===== src/rtl/display_arbiter.sv =====
// display_arbiter: four-way round-robin owner arbitration for a shared quad
// seven-segment display. One owner at a time forwards its number (clamped to
// 9999) and dot enables. A contended owner is rotated out after a minimum
// dwell time, and two blank cycles separate consecutive owners.
//
// Handshake: req_i[n] is a level. It is held high for as long as requester n
// wants the display. gnt_o[n] high means requester n's slice is being shown.
// Dropping req_i[n] while granted releases the display. No per-transfer
// valid/ready exchange takes place.
module display_arbiter #(
    parameter int CLOCK_FREQ_HZ = 100_000_000,
    parameter int DWELL_MS      = 500
) (
    input  logic        clk_i,
    input  logic        rst_ni,
    input  logic [3:0]  req_i,
    input  logic [55:0] num_i,
    input  logic [15:0] dots_i,
    output logic [3:0]  gnt_o,
    output logic        disp_en_o,
    output logic [13:0] disp_num_o,
    output logic [3:0]  dot_en_o,
    output logic [1:0]  state_dbg
);

    // The dwell length must be at least 2 cycles so that the counter has at
    // least one bit.
    localparam int DWELL_CYCLES = (CLOCK_FREQ_HZ / 1000) * DWELL_MS;
    localparam int DW           = $clog2(DWELL_CYCLES);
    localparam logic [DW-1:0] DWELL_MAX = DW'(DWELL_CYCLES - 1);
    localparam logic [13:0]   NUM_MAX   = 14'd9999;

    typedef enum logic [1:0] {
        IDLE   = 2'd0,
        GRANT  = 2'd1,
        SWITCH = 2'd2
    } state_t;

    state_t          state;
    logic [1:0]      owner;
    logic [1:0]      ptr;
    logic [DW-1:0]   dwell;

    logic [1:0]      pick;
    logic [13:0]     pick_num;
    logic [3:0]      pick_dots;
    logic [13:0]     owner_num;
    logic [3:0]      owner_dots;
    logic            owner_req;
    logic            other_req;

    // First asserted requester at or above ptr, wrapping 3 -> 0.
    function automatic logic [1:0] rr_pick(input logic [3:0] req, input logic [1:0] base);
        logic [1:0] idx;
        logic       found;
        rr_pick = base;
        found   = 1'b0;
        for (int i = 0; i < 4; i++) begin
            idx = base + 2'(i);
            if (!found && req[idx]) begin
                rr_pick = idx;
                found   = 1'b1;
            end
        end
    endfunction

    // Clamp a 14-bit value to the four-digit display range.
    function automatic logic [13:0] clamp(input logic [13:0] v);
        clamp = (v > NUM_MAX) ? NUM_MAX : v;
    endfunction

    // Candidate owner in IDLE, and the current owner's slices in GRANT.
    always_comb begin
        pick       = rr_pick(req_i, ptr);
        pick_num   = clamp(num_i[int'(pick) * 14 +: 14]);
        pick_dots  = dots_i[int'(pick) * 4 +: 4];
        owner_num  = clamp(num_i[int'(owner) * 14 +: 14]);
        owner_dots = dots_i[int'(owner) * 4 +: 4];
        owner_req  = req_i[owner];
        other_req  = |(req_i & ~(4'b0001 << owner));
    end

    assign state_dbg = state;

    // Arbitration FSM with registered grant and display outputs.
    always_ff @(posedge clk_i or negedge rst_ni) begin
        if (!rst_ni) begin
            state      <= IDLE;
            owner      <= 2'd0;
            ptr        <= 2'd0;
            dwell      <= '0;
            gnt_o      <= 4'b0000;
            disp_en_o  <= 1'b0;
            disp_num_o <= 14'd0;
            dot_en_o   <= 4'b0000;
        end else begin
            case (state)
                IDLE: begin
                    if (req_i != 4'b0000) begin
                        state      <= GRANT;
                        owner      <= pick;
                        dwell      <= '0;
                        gnt_o      <= 4'b0001 << pick;
                        disp_en_o  <= 1'b1;
                        disp_num_o <= pick_num;
                        dot_en_o   <= pick_dots;
                    end
                end
                GRANT: begin
                    if (dwell != DWELL_MAX) begin
                        dwell <= dwell + 1'b1;
                    end
                    // Release wins over preemption; both lead to SWITCH.
                    if (!owner_req || (dwell == DWELL_MAX && other_req)) begin
                        state     <= SWITCH;
                        ptr       <= owner + 2'd1;
                        gnt_o     <= 4'b0000;
                        disp_en_o <= 1'b0;
                    end else begin
                        disp_num_o <= owner_num;
                        dot_en_o   <= owner_dots;
                    end
                end
                SWITCH: begin
                    // Requests are not looked at here; the next IDLE cycle decides.
                    state <= IDLE;
                end
                default: begin
                    state     <= IDLE;
                    gnt_o     <= 4'b0000;
                    disp_en_o <= 1'b0;
                end
            endcase
        end
    end

endmodule


===== config.mk =====
export PLATFORM = asap7
export DESIGN_NAME = display_arbiter
export DESIGN_NICKNAME = d
export VERILOG_FILES = /design/src/rtl/display_arbiter.sv
export SDC_FILE = /design/constraint.sdc
export NUM_CORES = 1
export LEC_CHECK = 0
export BUFFER_PORTS_ARGS = -buffer_cell BUFx2_ASAP7_75t_R
export CAP_MARGIN = 15
export CORE_MARGIN = 1
export CORE_UTILIZATION = 60
export CORNER = WC
export CTS_BUF_LIST = BUFx4_ASAP7_75t_R
export CTS_CLUSTER_DIAMETER = 30
export DETAILED_ROUTE_END_ITERATION = 7
export PLACE_DENSITY = 0.87
export SYNTH_ARGS = -nofsm -noshare
export SYNTH_HDL_FRONTEND = slang
export SYNTH_SLANG_ARGS = --single-unit

===== constraint.sdc =====
# times in ps, capacitances in fF
create_clock -name clk_i -period 820 [get_ports clk_i]
set_clock_uncertainty 20 [all_clocks]
set_input_delay 82 -clock clk_i [delete_from_list [all_inputs] [get_ports clk_i]]
set_output_delay 82 -clock clk_i [all_outputs]
set_load 10 [all_outputs]

===== asap7_excerpts/config.mk =====
# From asap7/config.mk (excerpt)
# The design's config.mk overrides what is set with ?=.
export DONT_USE_CELLS          = *x1p*_ASAP7* *xp*_ASAP7*
export DONT_USE_CELLS          += SDF* ICG*
export IO_PLACER_H             ?= M4
export IO_PLACER_V             ?= M5
export PLACE_DENSITY ?= 0.60
export MIN_ROUTING_LAYER       ?= M2
export MIN_CLK_ROUTING_LAYER   ?= M4
export MAX_ROUTING_LAYER       ?= M7

===== asap7_excerpts/tech.lef =====
# From asap7/lef/asap7_tech_1x_201209.lef (excerpt)
LAYER M1
  TYPE ROUTING ;
  DIRECTION VERTICAL ;
  PITCH 0.036 ;
  WIDTH 0.018 ;
END M1
LAYER M2
  TYPE ROUTING ;
  DIRECTION HORIZONTAL ;
  WIDTH 0.018 ;
  PITCH 0.045 0.036 ;
END M2
LAYER M3
  TYPE ROUTING ;
  DIRECTION VERTICAL ;
  PITCH 0.036 ;
  WIDTH 0.018 ;
END M3
LAYER M4
  TYPE ROUTING ;
  DIRECTION HORIZONTAL ;
  PITCH 0.048 ;
  WIDTH 0.024 ;
END M4
LAYER M5
  TYPE ROUTING ;
  DIRECTION VERTICAL ;
  PITCH 0.048 ;
  WIDTH 0.024 ;
END M5
LAYER M6
  TYPE ROUTING ;
  DIRECTION HORIZONTAL ;
  PITCH 0.064 ;
  WIDTH 0.032 ;
END M6
LAYER M7
  TYPE ROUTING ;
  DIRECTION VERTICAL ;
  PITCH 0.064 ;
  WIDTH 0.032 ;
  TYPE ROUTING ;
  DIRECTION VERTICAL ;
END M7
# From asap7/lef/asap7sc7p5t_28_R_1x_220121a.lef (excerpt)
SITE asap7sc7p5t
  CLASS CORE ;
  SIZE 0.054 BY 0.270 ;
END asap7sc7p5t

===== asap7_excerpts/setRC.tcl =====
# From asap7/setRC.tcl (excerpt)
# Resistance in kohm and capacitance in fF, per um of wire. Final timing uses extracted values instead.
set_layer_rc -layer M2 -resistance 4.62311E-02 -capacitance 1.84542E-01
set_layer_rc -layer M3 -resistance 3.63251E-02 -capacitance 1.53955E-01
set_layer_rc -layer M4 -resistance 2.03083E-02 -capacitance 1.89434E-01
set_layer_rc -layer M5 -resistance 1.93005E-02 -capacitance 1.71593E-01
set_layer_rc -layer M6 -resistance 1.18619E-02 -capacitance 1.76146E-01
set_layer_rc -layer M7 -resistance 1.25311E-02 -capacitance 1.47030E-01
set_wire_rc -signal -resistance 3.23151E-02 -capacitance 1.73323E-01
set_wire_rc -clock -resistance 5.13971E-02 -capacitance 1.44549E-01

===== asap7_excerpts/cells.lib =====
/* Excerpt of the cell library that the flow read, with its values unchanged. Cells: for some kinds
   of gate, the type with the most total area after synthesis of run 1. It also covers part of the
   worst setup path after synthesis of run 1. Some of that path's arcs have their delay table, with
   only the index points near the path's slews and loads. Of an arc's conditions, only those that
   set its delay on the path are kept. Units and nominal conditions, the same in each file, are
   given once. Other cells, attributes and tables are omitted. */
/* asap7/lib/NLDM/asap7sc7p5t_AO_RVT_SS_nldm_211120.lib.gz */
library (asap7sc7p5t_AO_RVT_SS_nldm_211120) {
  delay_model : table_lookup;
  capacitive_load_unit (1,ff);
  leakage_power_unit : "1pW";
  time_unit : "1ps";
  voltage_unit : "1V";
  nom_temperature : 100;
  nom_voltage : 0.63;
  operating_conditions (PVT_0P63V_100C) {
    process : 1;
    temperature : 100;
    voltage : 0.63;
  }
  lu_table_template (delay_template_7x7_x1) {
    variable_1 : input_net_transition;
    variable_2 : total_output_net_capacitance;
  }
  cell (AO31x2_ASAP7_75t_R) {
    area : 0.23328;
    pin (Y) {
      direction : output;
      function : "(A1 * A2 * A3) + (B)";
      max_capacitance : 92.16;
      timing () {
        related_pin : "B";
        timing_sense : positive_unate;
        timing_type : combinational;
        when : "(A1 * A2 * !A3)";
        cell_fall (delay_template_7x7_x1) {
          index_1 ("40, 80, 160, 320");
          index_2 ("2.88, 5.76");
          values ( \
            "44.4237, 52.3785", \
            "52.9802, 61.1421", \
            "63.141, 71.5586", \
            "74.3543, 83.2257" \
          );
        }
      }
    }
    pin (A1) {
      direction : input;
      capacitance : 1.02485;
    }
    pin (A2) {
      direction : input;
      capacitance : 0.952211;
    }
    pin (A3) {
      direction : input;
      capacitance : 0.942882;
    }
    pin (B) {
      direction : input;
      capacitance : 0.85922;
    }
  }
}
/* asap7/lib/NLDM/asap7sc7p5t_INVBUF_RVT_SS_nldm_220122.lib.gz */
library (asap7sc7p5t_INVBUF_RVT_SS_nldm_211120) {
  lu_table_template (delay_template_7x7_x1) {
    variable_1 : input_net_transition;
    variable_2 : total_output_net_capacitance;
  }
  cell (INVx1_ASAP7_75t_R) {
    area : 0.04374;
    pin (Y) {
      direction : output;
      function : "!A";
      max_capacitance : 46.08;
      timing () {
        related_pin : "A";
        timing_sense : negative_unate;
        timing_type : combinational;
        cell_rise (delay_template_7x7_x1) {
          index_1 ("20, 40, 80");
          index_2 ("11.52, 23.04, 46.08");
          values ( \
            "84.4857, 158.116, 305.027", \
            "92.0173, 165.379, 312.396", \
            "107.323, 180.453, 327.172" \
          );
        }
      }
    }
    pin (A) {
      direction : input;
      capacitance : 0.578766;
    }
  }
}
/* asap7/lib/NLDM/asap7sc7p5t_OA_RVT_SS_nldm_211120.lib.gz */
library (asap7sc7p5t_OA_RVT_SS_nldm_211120) {
  cell (OA211x2_ASAP7_75t_R) {
    area : 0.11664;
    leakage_power () {
      value : 2244.72;
    }
    pin (Y) {
      direction : output;
      function : "(A1 * B * C) + (A2 * B * C)";
      max_capacitance : 92.16;
    }
    pin (A1) {
      direction : input;
      capacitance : 0.452518;
    }
    pin (A2) {
      direction : input;
      capacitance : 0.481403;
    }
    pin (B) {
      direction : input;
      capacitance : 0.364942;
    }
    pin (C) {
      direction : input;
      capacitance : 0.375156;
    }
  }
}
/* asap7/lib/NLDM/asap7sc7p5t_SEQ_RVT_SS_nldm_220123.lib */
library (asap7sc7p5t_SEQ_RVT_SS_nldm_220123) {
  cell (DFFASRHQNx1_ASAP7_75t_R) {
    area : 0.37908;
    leakage_power () {
      value : 4004.39;
    }
    pin (QN) {
      direction : output;
      function : "IQN";
      max_capacitance : 46.08;
    }
    pin (CLK) {
      direction : input;
      capacitance : 0.433982;
    }
    pin (D) {
      direction : input;
      capacitance : 0.527811;
    }
    pin (RESETN) {
      direction : input;
      capacitance : 0.704025;
    }
    pin (SETN) {
      direction : input;
      capacitance : 1.02641;
    }
    ff (IQN,IQNN) {
      clear : "!SETN";
      clocked_on : "CLK";
      next_state : "!D";
      preset : "!RESETN";
    }
  }
}
/* asap7/lib/NLDM/asap7sc7p5t_SIMPLE_RVT_SS_nldm_211120.lib.gz */
library (asap7sc7p5t_SIMPLE_RVT_SS_nldm_211120) {
  lu_table_template (delay_template_7x7_x1) {
    variable_1 : input_net_transition;
    variable_2 : total_output_net_capacitance;
  }
  cell (AND2x2_ASAP7_75t_R) {
    area : 0.08748;
    leakage_power () {
      value : 2258.46;
    }
    pin (Y) {
      direction : output;
      function : "(A * B)";
      max_capacitance : 92.16;
      timing () {
        related_pin : "B";
        timing_sense : positive_unate;
        timing_type : combinational;
        cell_fall (delay_template_7x7_x1) {
          index_1 ("10, 20, 40, 80");
          index_2 ("5.76, 11.52");
          values ( \
            "42.7967, 57.3146", \
            "46.3877, 60.9097", \
            "53.4123, 67.8477", \
            "65.2995, 79.9126" \
          );
        }
      }
    }
    pin (A) {
      direction : input;
      capacitance : 0.447496;
    }
    pin (B) {
      direction : input;
      capacitance : 0.490388;
    }
  }
  cell (NAND2x1_ASAP7_75t_R) {
    area : 0.08748;
    leakage_power () {
      value : 1019.9;
    }
    pin (Y) {
      direction : output;
      function : "(!A) + (!B)";
      max_capacitance : 46.08;
    }
    pin (A) {
      direction : input;
      capacitance : 0.924899;
    }
    pin (B) {
      direction : input;
      capacitance : 0.924444;
    }
  }
  cell (OR4x1_ASAP7_75t_R) {
    area : 0.10206;
    pin (Y) {
      direction : output;
      function : "(A) + (B) + (C) + (D)";
      max_capacitance : 46.08;
      timing () {
        related_pin : "C";
        timing_sense : positive_unate;
        timing_type : combinational;
        cell_fall (delay_template_7x7_x1) {
          index_1 ("20, 40");
          index_2 ("2.88, 5.76");
          values ( \
            "75.1061, 91.827", \
            "78.5703, 95.2756" \
          );
        }
      }
    }
    pin (A) {
      direction : input;
      capacitance : 0.553988;
    }
    pin (B) {
      direction : input;
      capacitance : 0.50988;
    }
    pin (C) {
      direction : input;
      capacitance : 0.505853;
    }
    pin (D) {
      direction : input;
      capacitance : 0.524946;
    }
  }
}

Cells and area after synthesis of run 1, for the excerpt's cell types
{"cell": "DFFASRHQNx1", "n": 55, "area_um2": 20.849}
{"cell": "OA211x2", "n": 44, "area_um2": 5.132}
{"cell": "NAND2x1", "n": 55, "area_um2": 4.811}
{"cell": "AND2x2", "n": 54, "area_um2": 4.724}
{"cell": "INVx1", "n": 66, "area_um2": 2.887}
{"cell": "OR4x1", "n": 11, "area_um2": 1.123}
{"cell": "AO31x2", "n": 2, "area_um2": 0.467}
{"cell": "types not in the excerpt (32)", "n": 244, "area_um2": 26.711}
{"cell": "all cells", "n": 531, "area_um2": 66.704}

Slew, load and delay along the worst setup path after synthesis of run 1
No wires, ideal clock.
{"block": "synth_path_start", "kind": "flip-flop to flip-flop", "launch_clk_at_ps": 0.0}
{"cell": "DFFASRHQNx1", "arc": "CLK to QN", "edge_in_out": "rise to fall", "input_transition_ps": 0.0, "fanout": 3, "output_load_fF": 1.91, "arc_delay_ps": 92.5, "t_out_ps": 92.5}
{"cell": "INVx1", "arc": "A to Y", "edge_in_out": "fall to rise", "input_transition_ps": 49.8, "fanout": 4, "output_load_fF": 11.87, "arc_delay_ps": 98.0, "t_out_ps": 190.5}
{"cell": "NAND2x1", "arc": "A to Y", "edge_in_out": "rise to fall", "input_transition_ps": 172.5, "fanout": 10, "output_load_fF": 6.15, "arc_delay_ps": 71.4, "t_out_ps": 261.9}
{"cell": "AO31x2", "arc": "B to Y", "edge_in_out": "fall to fall", "input_transition_ps": 84.8, "fanout": 6, "output_load_fF": 4.64, "arc_delay_ps": 58.6, "t_out_ps": 320.5}
{"cell": "AND2x2", "arc": "B to Y", "edge_in_out": "fall to fall", "input_transition_ps": 31.2, "fanout": 10, "output_load_fF": 6.25, "arc_delay_ps": 51.6, "t_out_ps": 372.0}
{"cell": "OR4x1", "arc": "C to Y", "edge_in_out": "fall to fall", "input_transition_ps": 38.4, "fanout": 5, "output_load_fF": 3.64, "arc_delay_ps": 82.7, "t_out_ps": 454.8}
{"cell": "OR3x1", "arc": "C to Y", "edge_in_out": "fall to fall", "input_transition_ps": 51.6, "fanout": 2, "output_load_fF": 1.40, "arc_delay_ps": 56.9, "t_out_ps": 511.7}
{"cell": "XOR2x2", "arc": "B to Y", "edge_in_out": "fall to rise", "input_transition_ps": 26.4, "fanout": 1, "output_load_fF": 0.49, "arc_delay_ps": 51.5, "t_out_ps": 563.1}
{"cell": "AND2x2", "arc": "B to Y", "edge_in_out": "rise to rise", "input_transition_ps": 13.8, "fanout": 1, "output_load_fF": 0.53, "arc_delay_ps": 27.3, "t_out_ps": 590.4}
{"block": "synth_path_end", "t_arrival_ps": 590.4, "t_required_ps": 766.1, "slack_ps": 175.7}

==> results.json, run 1 <==
{
  "status": "complete, no violations",
  "cp_slowest_cell": "DFFASRHQNx1",
  "slew_headroom": 0.173,
  "end_kind": "flop",
  "avgSynthCellArea_um2": 0.126,
  "finalInstanceArea_um2": 77.2,
  "gr-total-overflow": 0,
  "crit_type": "flop to flop",
  "max_stage_delay_ps": 143,
  "cp.arrival_ps": 763,
  "cts_buffers": 5,
  "die-height_um": 12.5,
  "area_delta_synth_final_pct": 15.7,
  "power.density_nw_per_um2": 5800,
  "cts.sink_count": 55,
  "drtIter0Drc": 117,
  "htree_levels": 2,
  "dpl.hpwl_um": 1160,
  "design.die.area_um2": 157,
  "postRouteAntennaNets": 0,
  "p_leak_nw": 733,
  "rsz0062_at_grt": "no",
  "hold_viol": 0,
  "synthArstFlopShare": 1.00,
  "synth-seq-area-share": 0.313,
  "crit_top_cell": "INVx1",
  "cts-root-buf": "BUFx4",
  "pre_cts_ws_ps": 107,
  "final.setup.tns_ps": 0,
  "clockBufferDepth": 2,
  "power_uw": 447,
  "fin_crit_ps": 732,
  "drc_errors": 0,
  "n_antenna_cell": 0,
  "ir_drop_uv": 2870,
  "grt_usage": 0.115,
  "cts_setup_buffers": 0,
  "finalSetupViolations": 0,
  "die_w_um": 12.5,
  "layout_commonest_cell": "BUFx2",
  "cp.buffers_inverters": 3,
  "dr.pass1.iters": 4,
  "core_um2": 107,
  "dp.cells": 736,
  "synth_cell_types": 39,
  "fin_ws_ps": 88.0,
  "start_kind": "flop",
  "path_clk_slew_ps": 47,
  "synth_top_flop_cell": "DFFASRHQNx1",
  "rows": 38,
  "drive_gt1_frac": 0.397,
  "grt_pass1_wl_um": 2470,
  "cts_tree": "built",
  "final_cells": 743,
  "cp_top_family": "compound AO/OA/AOI/OAI gates",
  "place_area_um2": 76.5,
  "layout_common_cells": "108 x BUFx2, 66 x INVx1, 55 x NAND2x1, 55 x DFFASRHQNx1, 55 x TIEHIx1",
  "timing.final.crit_share": 0.893,
  "yosysWarnings": 1,
  "clkLatencyLatePin_ps": 86,
  "vias_per_cell": 7.70,
  "start_util": 0.621,
  "postSynthCellCount": 531,
  "grt_pass1_vias": 5340,
  "worstMarginPinSlew_ps": 265,
  "fmax_ghz": 1.37,
  "gp_congestion": 0.551,
  "crit_required_ps": 851,
  "io_pins": 103,
  "cts_resized": 0,
  "worstPathCellList": "INVx1, BUFx2, OR4x1, AO31x2, OA21x2, INVx1, OA211x2, AOI221x1",
  "vias": 5723,
  "io_buffers": 102,
  "synth-seq-cells": 55,
  "layout.nets": 745,
  "drv_slew": 0,
  "hold_slack_ps": 17.6,
  "max-cap-violations": 0,
  "wl_per_cell_um": 2.05,
  "wl_um": 1520,
  "path_max_fanout": 20,
  "hp-class": "input port to async pin",
  "grt_start_max_net_pins": 54,
  "hold_buffers": 0,
  "synth_area_um2": 66.7,
  "final_util": 0.718
}
[worst register-to-register path: stages (launching register included)]
cell         delay [ps]
DFFASRHQNx1         143
INVx1                38
BUFx2                78
OR4x1                47
AO31x2               42
OA21x2               86
INVx1               115
OA211x2             105
AOI221x1             23
[sequential cells by signal, summed over array words and instances (netlist names)]
register	cells
disp_en_o	1
disp_num_o	14
dot_en_o	4
dwell	26
gnt_o	4
owner	2
ptr	2
state_dbg	2
[layer usage]
| metal | track usage | vias up | share of wire | routed length [um] |
|---|---|---|---|---|
| M1 | - | 2092 | - | - |
| M5 | 0.0266 | 0 | 0.032 | 48 |
| M3 | 0.234 | 549 | 0.48 | 734 |
| M7 | 0 | - | 0 | 0 |
| M4 | 0.0260 | 64 | 0.15 | 224 |
| M6 | 0 | 0 | 0 | 0 |
| M2 | 0.275 | 3018 | 0.34 | 515 |
[power by group]
part	internal, mW	leakage, nW	switching (mW)	total (mW)
clock	0.00962	10.7	0.0189	0.0286
sequential	0.0756	117	0.0135	0.0893
combinational	0.134	605	0.195	0.329
[final timing paths]
path                                 from             end  slack (ps)  depth (start not counted)
worst min register to register   gnt_o[3]        gnt_o[3]          64                          1
min in group clk_i              num_i[37]   disp_num_o[9]          57                          4
worst max register to register   owner[1]  disp_num_o[10]          88                          8
worst min-delay path               rst_ni   disp_num_o[4]          18                          1
worst max-delay path             owner[1]  disp_num_o[10]          88                          8
max in group asynchronous          rst_ni  disp_num_o[11]         581                          2
[kinds of logic after synthesis]
logic type	after synthesis	synth area share
AO/OA/AOI/OAI	162	0.297
XOR/XNOR	14	0.0337
buffers and inverters	101	0.0850
flip-flops	55	0.313
other	1	0.000656
AND/OR/NAND/NOR	198	0.271
[synthesized netlist by cell type (2+ instances only)]
| cell | count | area share |
|---|---|---|
| NAND2x1 | 55 | 0.072 |
| OA211x2 | 44 | 0.077 |
| OR3x1 | 20 | 0.026 |
| AO31x2 | 2 | 0.0070 |
| BUFx3 | 2 | 0.0026 |
| AO21x1 | 36 | 0.047 |
| AO32x1 | 2 | 0.0035 |
| OAI21x1 | 17 | 0.030 |
| DFFASRHQNx1 | 55 | 0.31 |
| NOR2x1 | 14 | 0.018 |
| OR2x2 | 10 | 0.013 |
| AO222x2 | 3 | 0.0079 |
| AO22x1 | 2 | 0.0039 |
| AND4x1 | 2 | 0.0031 |
| AO221x1 | 26 | 0.057 |
| OA21x2 | 13 | 0.020 |
| XNOR2x2 | 4 | 0.0096 |
| OR5x1 | 2 | 0.0035 |
| OR4x1 | 11 | 0.017 |
| BUFx2 | 29 | 0.032 |
| AND3x1 | 23 | 0.030 |
| XOR2x2 | 10 | 0.024 |
| AOI221x1 | 6 | 0.018 |
| NAND3x1 | 2 | 0.0048 |
| INVx1 | 66 | 0.043 |
| AND2x2 | 54 | 0.071 |
| BUFx6f | 3 | 0.0066 |
| NOR3x1 | 3 | 0.0072 |
| AOI22x1 | 2 | 0.0044 |
| AO221x2 | 4 | 0.0096 |
[cell type report]
cell class / instances / area, um^2
clock buffer: 5 / 0.510
clock inverter: 2 / 0.160
fill: 580 / 30.3
inverter: 67 / 2.95
multi-input combinational: 374 / 40.1
sequential: 55 / 20.8
tap: 76 / 2.22
tie: 55 / 2.41
timing repair buffer: 109 / 7.96
(Power assumes the default switching activity.)
==> run 2: changes to the inputs <==
--- a/config.mk
+++ b/config.mk
@@ -8,12 +8,13 @@
 export BUFFER_PORTS_ARGS = -buffer_cell BUFx2_ASAP7_75t_R
 export CAP_MARGIN = 15
 export CORE_MARGIN = 1
-export CORE_UTILIZATION = 60
+export CORE_UTILIZATION = 58
 export CORNER = WC
 export CTS_BUF_LIST = BUFx4_ASAP7_75t_R
 export CTS_CLUSTER_DIAMETER = 30
 export DETAILED_ROUTE_END_ITERATION = 7
-export PLACE_DENSITY = 0.87
+export PLACE_DENSITY = 0.84
+export SKIP_LAST_GASP = 1
 export SYNTH_ARGS = -nofsm -noshare
 export SYNTH_HDL_FRONTEND = slang
 export SYNTH_SLANG_ARGS = --single-unit
==> constraint.sdc (replaced) <==
# times in ps, capacitances in fF
create_clock -name clk_i -period 680 [get_ports clk_i]
set_clock_uncertainty 20 [all_clocks]
set_input_delay 68 -clock clk_i [delete_from_list [all_inputs] [get_ports clk_i]]
set_output_delay 68 -clock clk_i [all_outputs]
set_load 10 [all_outputs]
==> run 2 against run 1 <==
Net effect: clock power grew 35%; via count decreased by 0.52%; largest power group unchanged; critical path type unchanged; worst setup slack lost 62 ps.
==> results.json, run 2 (synthesized netlist as in run 1, its figures left out) <==
{
  "status": "complete, no violations",
  "dr.pass1.iters": 4,
  "layout.nets": 756,
  "largest_reg_flops": 26,
  "wl_m4_um": 186,
  "dpl.hpwl_um": 1190,
  "max_stage_delay_ps": 122,
  "worstMarginPinSlew_ps": 261,
  "die_w_um": 12.7,
  "cts_tree": "built",
  "drc_errors": 0,
  "clkLatencyLatePin_ps": 88,
  "core_um2": 113,
  "wl_um": 1530,
  "path_max_fanout": 21,
  "p_leak_nw": 749,
  "final.setup.tns_ps": 0,
  "cp_slowest_cell": "DFFASRHQNx1",
  "vias": 5693,
  "largest_registers": "dwell (26), disp_num_o (14)",
  "rows": 39,
  "clockBufferDepth": 2,
  "cp.arrival_ps": 719,
  "start_kind": "flop",
  "start_util": 0.592,
  "pre_cts_ws_ps": 32.7,
  "cts-root-buf": "BUFx4",
  "grt_start_max_net_pins": 56,
  "io_pins": 103,
  "crit_required_ps": 745,
  "cts_setup_buffers": 0,
  "hold_buffers": 0,
  "timing.final.crit_share": 0.962,
  "cts_buffers": 5,
  "end_kind": "flop",
  "io_buffers": 102,
  "slew_headroom": 0.184,
  "crit_type": "flop to flop",
  "hold_slack_ps": 12.7,
  "htree_levels": 2,
  "fmax_ghz": 1.53,
  "hold_viol": 0,
  "vias_per_cell": 7.52,
  "cp.buffers_inverters": 2,
  "grt_pass1_vias": 5345,
  "n_antenna_cell": 0,
  "die-height_um": 12.7,
  "cp_top_family": "simple AND/OR/NAND/NOR gates",
  "grt_usage": 0.115,
  "design.die.area_um2": 162,
  "gp_congestion": 0.569,
  "postRouteAntennaNets": 0,
  "fin_crit_ps": 654,
  "wl_per_cell_um": 2.02,
  "wl_m2_um": 544,
  "worstPathCellList": "INVx2, BUFx2, NAND2x1, AND2x2, AO221x1, NAND2x1, OR4x1, OA211x2, AO221x2",
  "fin_ws_ps": 25.8,
  "hp-class": "input port to async pin",
  "largest-register": "dwell",
  "route.m3.wl_um": 739,
  "grt_pass1_wl_um": 2480,
  "drv_slew": 0,
  "gr-total-overflow": 0,
  "final_util": 0.697,
  "power.density_nw_per_um2": 7020,
  "area_delta_synth_final_pct": 17.7,
  "path_clk_slew_ps": 49,
  "ir_drop_uv": 3630,
  "drtIter0Drc": 221,
  "max-cap-violations": 0,
  "drive_gt1_frac": 0.408,
  "crit_top_cell": "NAND2x1",
  "cts.sink_count": 55,
  "layout_common_cells": "116 x BUFx2, 66 x INVx1, 55 x NAND2x1, 55 x DFFASRHQNx1, 55 x TIEHIx1",
  "power_uw": 551,
  "finalSetupViolations": 0,
  "rsz0062_at_grt": "no",
  "layout_commonest_cell": "BUFx2",
  "cts_resized": 0
}
[run 2: changes by cell type in the layout (fill, tap and decap cells not counted)]
cell / change
BUFx2: +8
BUFx5: +1
BUFx3: +1
BUFx6f: +1
CKINVDCx5p33: +1
[run 2: cell type report]
class | instances | area (um^2)
clock inverters | 3 | 0.481
inverters | 67 | 2.95
clock buffers | 5 | 0.510
flip-flops and latches | 55 | 20.8
multi-input cells | 374 | 40.1
well taps | 78 | 2.27
tie cells | 55 | 2.41
repair buffers | 120 | 8.89
fillers | 619 | 34.1
[run 2: worst register-to-register path: cells and delay by family (launching register included)]
kind	cells	stage delay (ps)
AND/OR/NAND/NOR	4	254
AO/OA/AOI/OAI	3	186
flip-flops	1	122
buffers and inverters	2	68
[run 2: where the power goes]
| group | switching [mW] | total (mW) | internal, mW |
|---|---|---|---|
| clock network | 0.0260 | 0.0386 | 0.0126 |
| registers | 0.0163 | 0.108 | 0.0911 |
| logic | 0.237 | 0.405 | 0.167 |
[run 2: layer usage]
layer  GRT usage  vias up  part of all wire
M5        0.0340        0             0.037
M7             0        -                 0
M6             0        0                 0
M2         0.271     3039              0.36
M1             -     2115                 -
M4        0.0249       59              0.12
M3         0.231      480              0.48
[run 2: worst paths after layout]
path                                 from            end  slack (ps)  depth (start not counted)
worst min register to register   gnt_o[3]       gnt_o[3]          63                          1
worst max-delay path               ptr[1]  disp_num_o[5]          26                          9
max in group asynchronous          rst_ni      dwell[13]         553                          2
worst max register to register     ptr[1]  disp_num_o[5]          26                          9
min in group clk_i              num_i[28]  disp_num_o[0]          42                          5
worst min-delay path               rst_ni       owner[0]          13                          2
[run 2: stage by stage]
stage	instance area, um^2	cells
after CTS	78.5	757
after global placement	77.5	749
final	78.5	757
after detailed placement	77.5	749
after floorplan	69.1	585
after global routing	78.5	757
==> run 3: changes to the inputs <==
--- a/config.mk
+++ b/config.mk
@@ -8,12 +8,13 @@
 export BUFFER_PORTS_ARGS = -buffer_cell BUFx2_ASAP7_75t_R
 export CAP_MARGIN = 15
 export CORE_MARGIN = 1
-export CORE_UTILIZATION = 58
+export CORE_UTILIZATION = 52
 export CORNER = WC
 export CTS_BUF_LIST = BUFx4_ASAP7_75t_R
 export CTS_CLUSTER_DIAMETER = 30
 export DETAILED_ROUTE_END_ITERATION = 7
-export PLACE_DENSITY = 0.84
+export MAX_ROUTING_LAYER = M5
+export PLACE_DENSITY = 0.8
 export SKIP_LAST_GASP = 1
 export SYNTH_ARGS = -nofsm -noshare
 export SYNTH_HDL_FRONTEND = slang
==> constraint.sdc (replaced) <==
# times in ps, capacitances in fF
create_clock -name clk_i -period 590 [get_ports clk_i]
set_clock_uncertainty 20 [all_clocks]
set_input_delay 59 -clock clk_i [delete_from_list [all_inputs] [get_ports clk_i]]
set_output_delay 59 -clock clk_i [all_outputs]
set_load 10 [all_outputs]
==> run 3 against run 2 <==
Net effect: clock power increased by 2%; core utilization decreased by 5.0 points; first-iteration DRC count decreased by 36%; final cell count increased by 4.2%; wire length increased by 10%; die area increased by 9.7%; sequential power increased by 12%; maximum frequency increased by 12%; non-clock buffer count increased by 27; final area increased by 3.1%; critical endpoint is now dwell[20]; hold slack got worse by 0.59 ps; combinational power increased by 23%.
==> results.json, run 3 (synthesized netlist as in run 1, its figures left out) <==
{
  "status": "complete, no violations",
  "multi_input_area_um2": 40.4,
  "p_leak_nw": 795,
  "power_uw": 658,
  "path_clk_slew_ps": 46,
  "core_um2": 125,
  "grt_pass1_vias": 5357,
  "max-cap-violations": 0,
  "cts_buffers": 5,
  "max_stage_delay_ps": 118,
  "final_util": 0.648,
  "cp_slowest_cell": "DFFASRHQNx1",
  "fmax_ghz": 1.71,
  "grt_pass1_wl_um": 2640,
  "r2r-start": "dwell[6]",
  "fill_cells": 670,
  "design.die.area_um2": 178,
  "reg2reg_depth": 8,
  "hp-class": "input port to async pin",
  "hold_viol": 0,
  "wl_um": 1680,
  "ir_drop_uv": 5900,
  "reg2reg_to": "dwell[20]",
  "power.density_nw_per_um2": 8130,
  "layout_commonest_cell": "BUFx2",
  "crit_type": "flop to flop",
  "power_frac_comb": 0.756,
  "start_kind": "flop",
  "start_util": 0.534,
  "crit_required_ps": 629,
  "cp.arrival_ps": 622,
  "die-height_um": 13.3,
  "cts.sink_count": 55,
  "drv_slew": 0,
  "gr-total-overflow": 0,
  "clkLatencyLatePin_ps": 87,
  "largest-register": "dwell",
  "cp.buffers_inverters": 0,
  "gp_congestion": 0.613,
  "worstMarginPinSlew_ps": 227,
  "wl_per_cell_um": 2.13,
  "largest_reg_flops": 26,
  "cts_tree": "built",
  "pwr-share-clk": 0.060,
  "intPower_uw": 326,
  "grt_usage": 0.146,
  "vias_per_cell": 7.57,
  "drtIter0Drc": 141,
  "area_delta_synth_final_pct": 21.3,
  "dr.pass1.iters": 4,
  "cts-root-buf": "BUFx4",
  "layout_common_cells": "134 x BUFx2, 64 x INVx1, 55 x NAND2x1, 55 x DFFASRHQNx1, 55 x TIEHIx1",
  "cp_top_family": "simple AND/OR/NAND/NOR gates",
  "largest_registers": "dwell (26), disp_num_o (14)",
  "io_buffers": 102,
  "n_antenna_cell": 0,
  "clockBufferDepth": 2,
  "slew_headroom": 0.292,
  "end_kind": "flop",
  "htree_levels": 2,
  "seqPwrFrac": 0.184,
  "rsz0062_at_grt": "yes",
  "rows": 41,
  "finalSetupViolations": 0,
  "io_pins": 103,
  "layout.nets": 785,
  "reg2reg_slack_ps": 7,
  "netSwitchingFraction": 0.503,
  "drive_gt1_frac": 0.434,
  "fin_crit_ps": 583,
  "ff_latch_area_um2": 20.8,
  "die_w_um": 13.3,
  "worstPathCellList": "OR4x1, OR3x1, OR4x1, AO211x2, OR2x2, OR3x1, XOR2x2, AND2x2",
  "path_max_fanout": 4,
  "vias": 5972,
  "grt_start_max_net_pins": 39,
  "dpl.hpwl_um": 1260,
  "postRouteAntennaNets": 0,
  "timing.final.crit_share": 0.988,
  "p_sw_uw": 331,
  "drc_errors": 0
}
[run 3: changes by cell type in the layout (fill, tap and decap cells not counted), sizes merged]
cell / previous run / this run
AO222: 3 / 4
BUF: 125 / 152
CKINVDC: 1 / 0
OA211: 44 / 45
[run 3: area by class of cell]
type                    instances  share of cell area
multi-input cells             376               0.500
inverters                      67              0.0369
well taps                      82              0.0296
tie cells                      55              0.0297
flip-flops and latches         55               0.258
clock buffers                   5             0.00631
repair buffers                147               0.139
clock inverters                 2             0.00144
[run 3: how the worst max path moves through the flow]
stage	startpoint	to	slack [ps]	cells past startpoint
finish	dwell[6]	dwell[20]	7	8
global route	ptr[0]	disp_num_o[10]	-4	9
CTS	owner[1]	disp_num_o[7]	3	9
detailed placement	ptr[1]	disp_num_o[4]	2	9
global placement	owner[1]	disp_num_o[4]	10	9
floorplan	ptr[1]	disp_num_o[4]	2	10
[run 3: power by group through the flow]
stage | combinational [mW] | clock (mW) | sequential (mW)
detailed placement | 0.478 | 0 | 0.123
global route | 0.515 | 0.0415 | 0.122
floorplan | 0.405 | 0 | 0.122
global placement | 0.472 | 0 | 0.123
finish | 0.498 | 0.0394 | 0.121
CTS | 0.482 | 0.0396 | 0.122
[run 3: timing repair]
item,4_1_cts,5_1_grt
cloned,1,3
setup buffers,0,5
pin swaps,1,1
hold endpoints to repair,31,0
setup endpoints to repair,4,14
hold buffers,1,0
resized for setup,1,4
[run 3: metal layers]
layer / global-route usage / routed length (um)
M2: 0.273 / 604
M3: 0.223 / 802
M4: 0.0248 / 228
M5: 0.0264 / 48
M6: - / 0
M7: - / 0
[run 3: metrics by stage]
step / setup WS [ps] / hold slack (ps) / cell area (um^2) / TNS, ps / std cells
CTS: 3.12 / 13.1 / 80.0 / 0 / 781
global route: -4.31 / 17.8 / 80.9 / -15.0 / 789
global placement: 9.85 / 62.4 / 79.2 / 0 / 772
finish: 6.90 / 12.1 / 80.9 / 0 / 789
detailed placement: 1.86 / 64.9 / 79.2 / 0 / 772
floorplan: 2.12 / 10.8 / 69.1 / 0 / 585
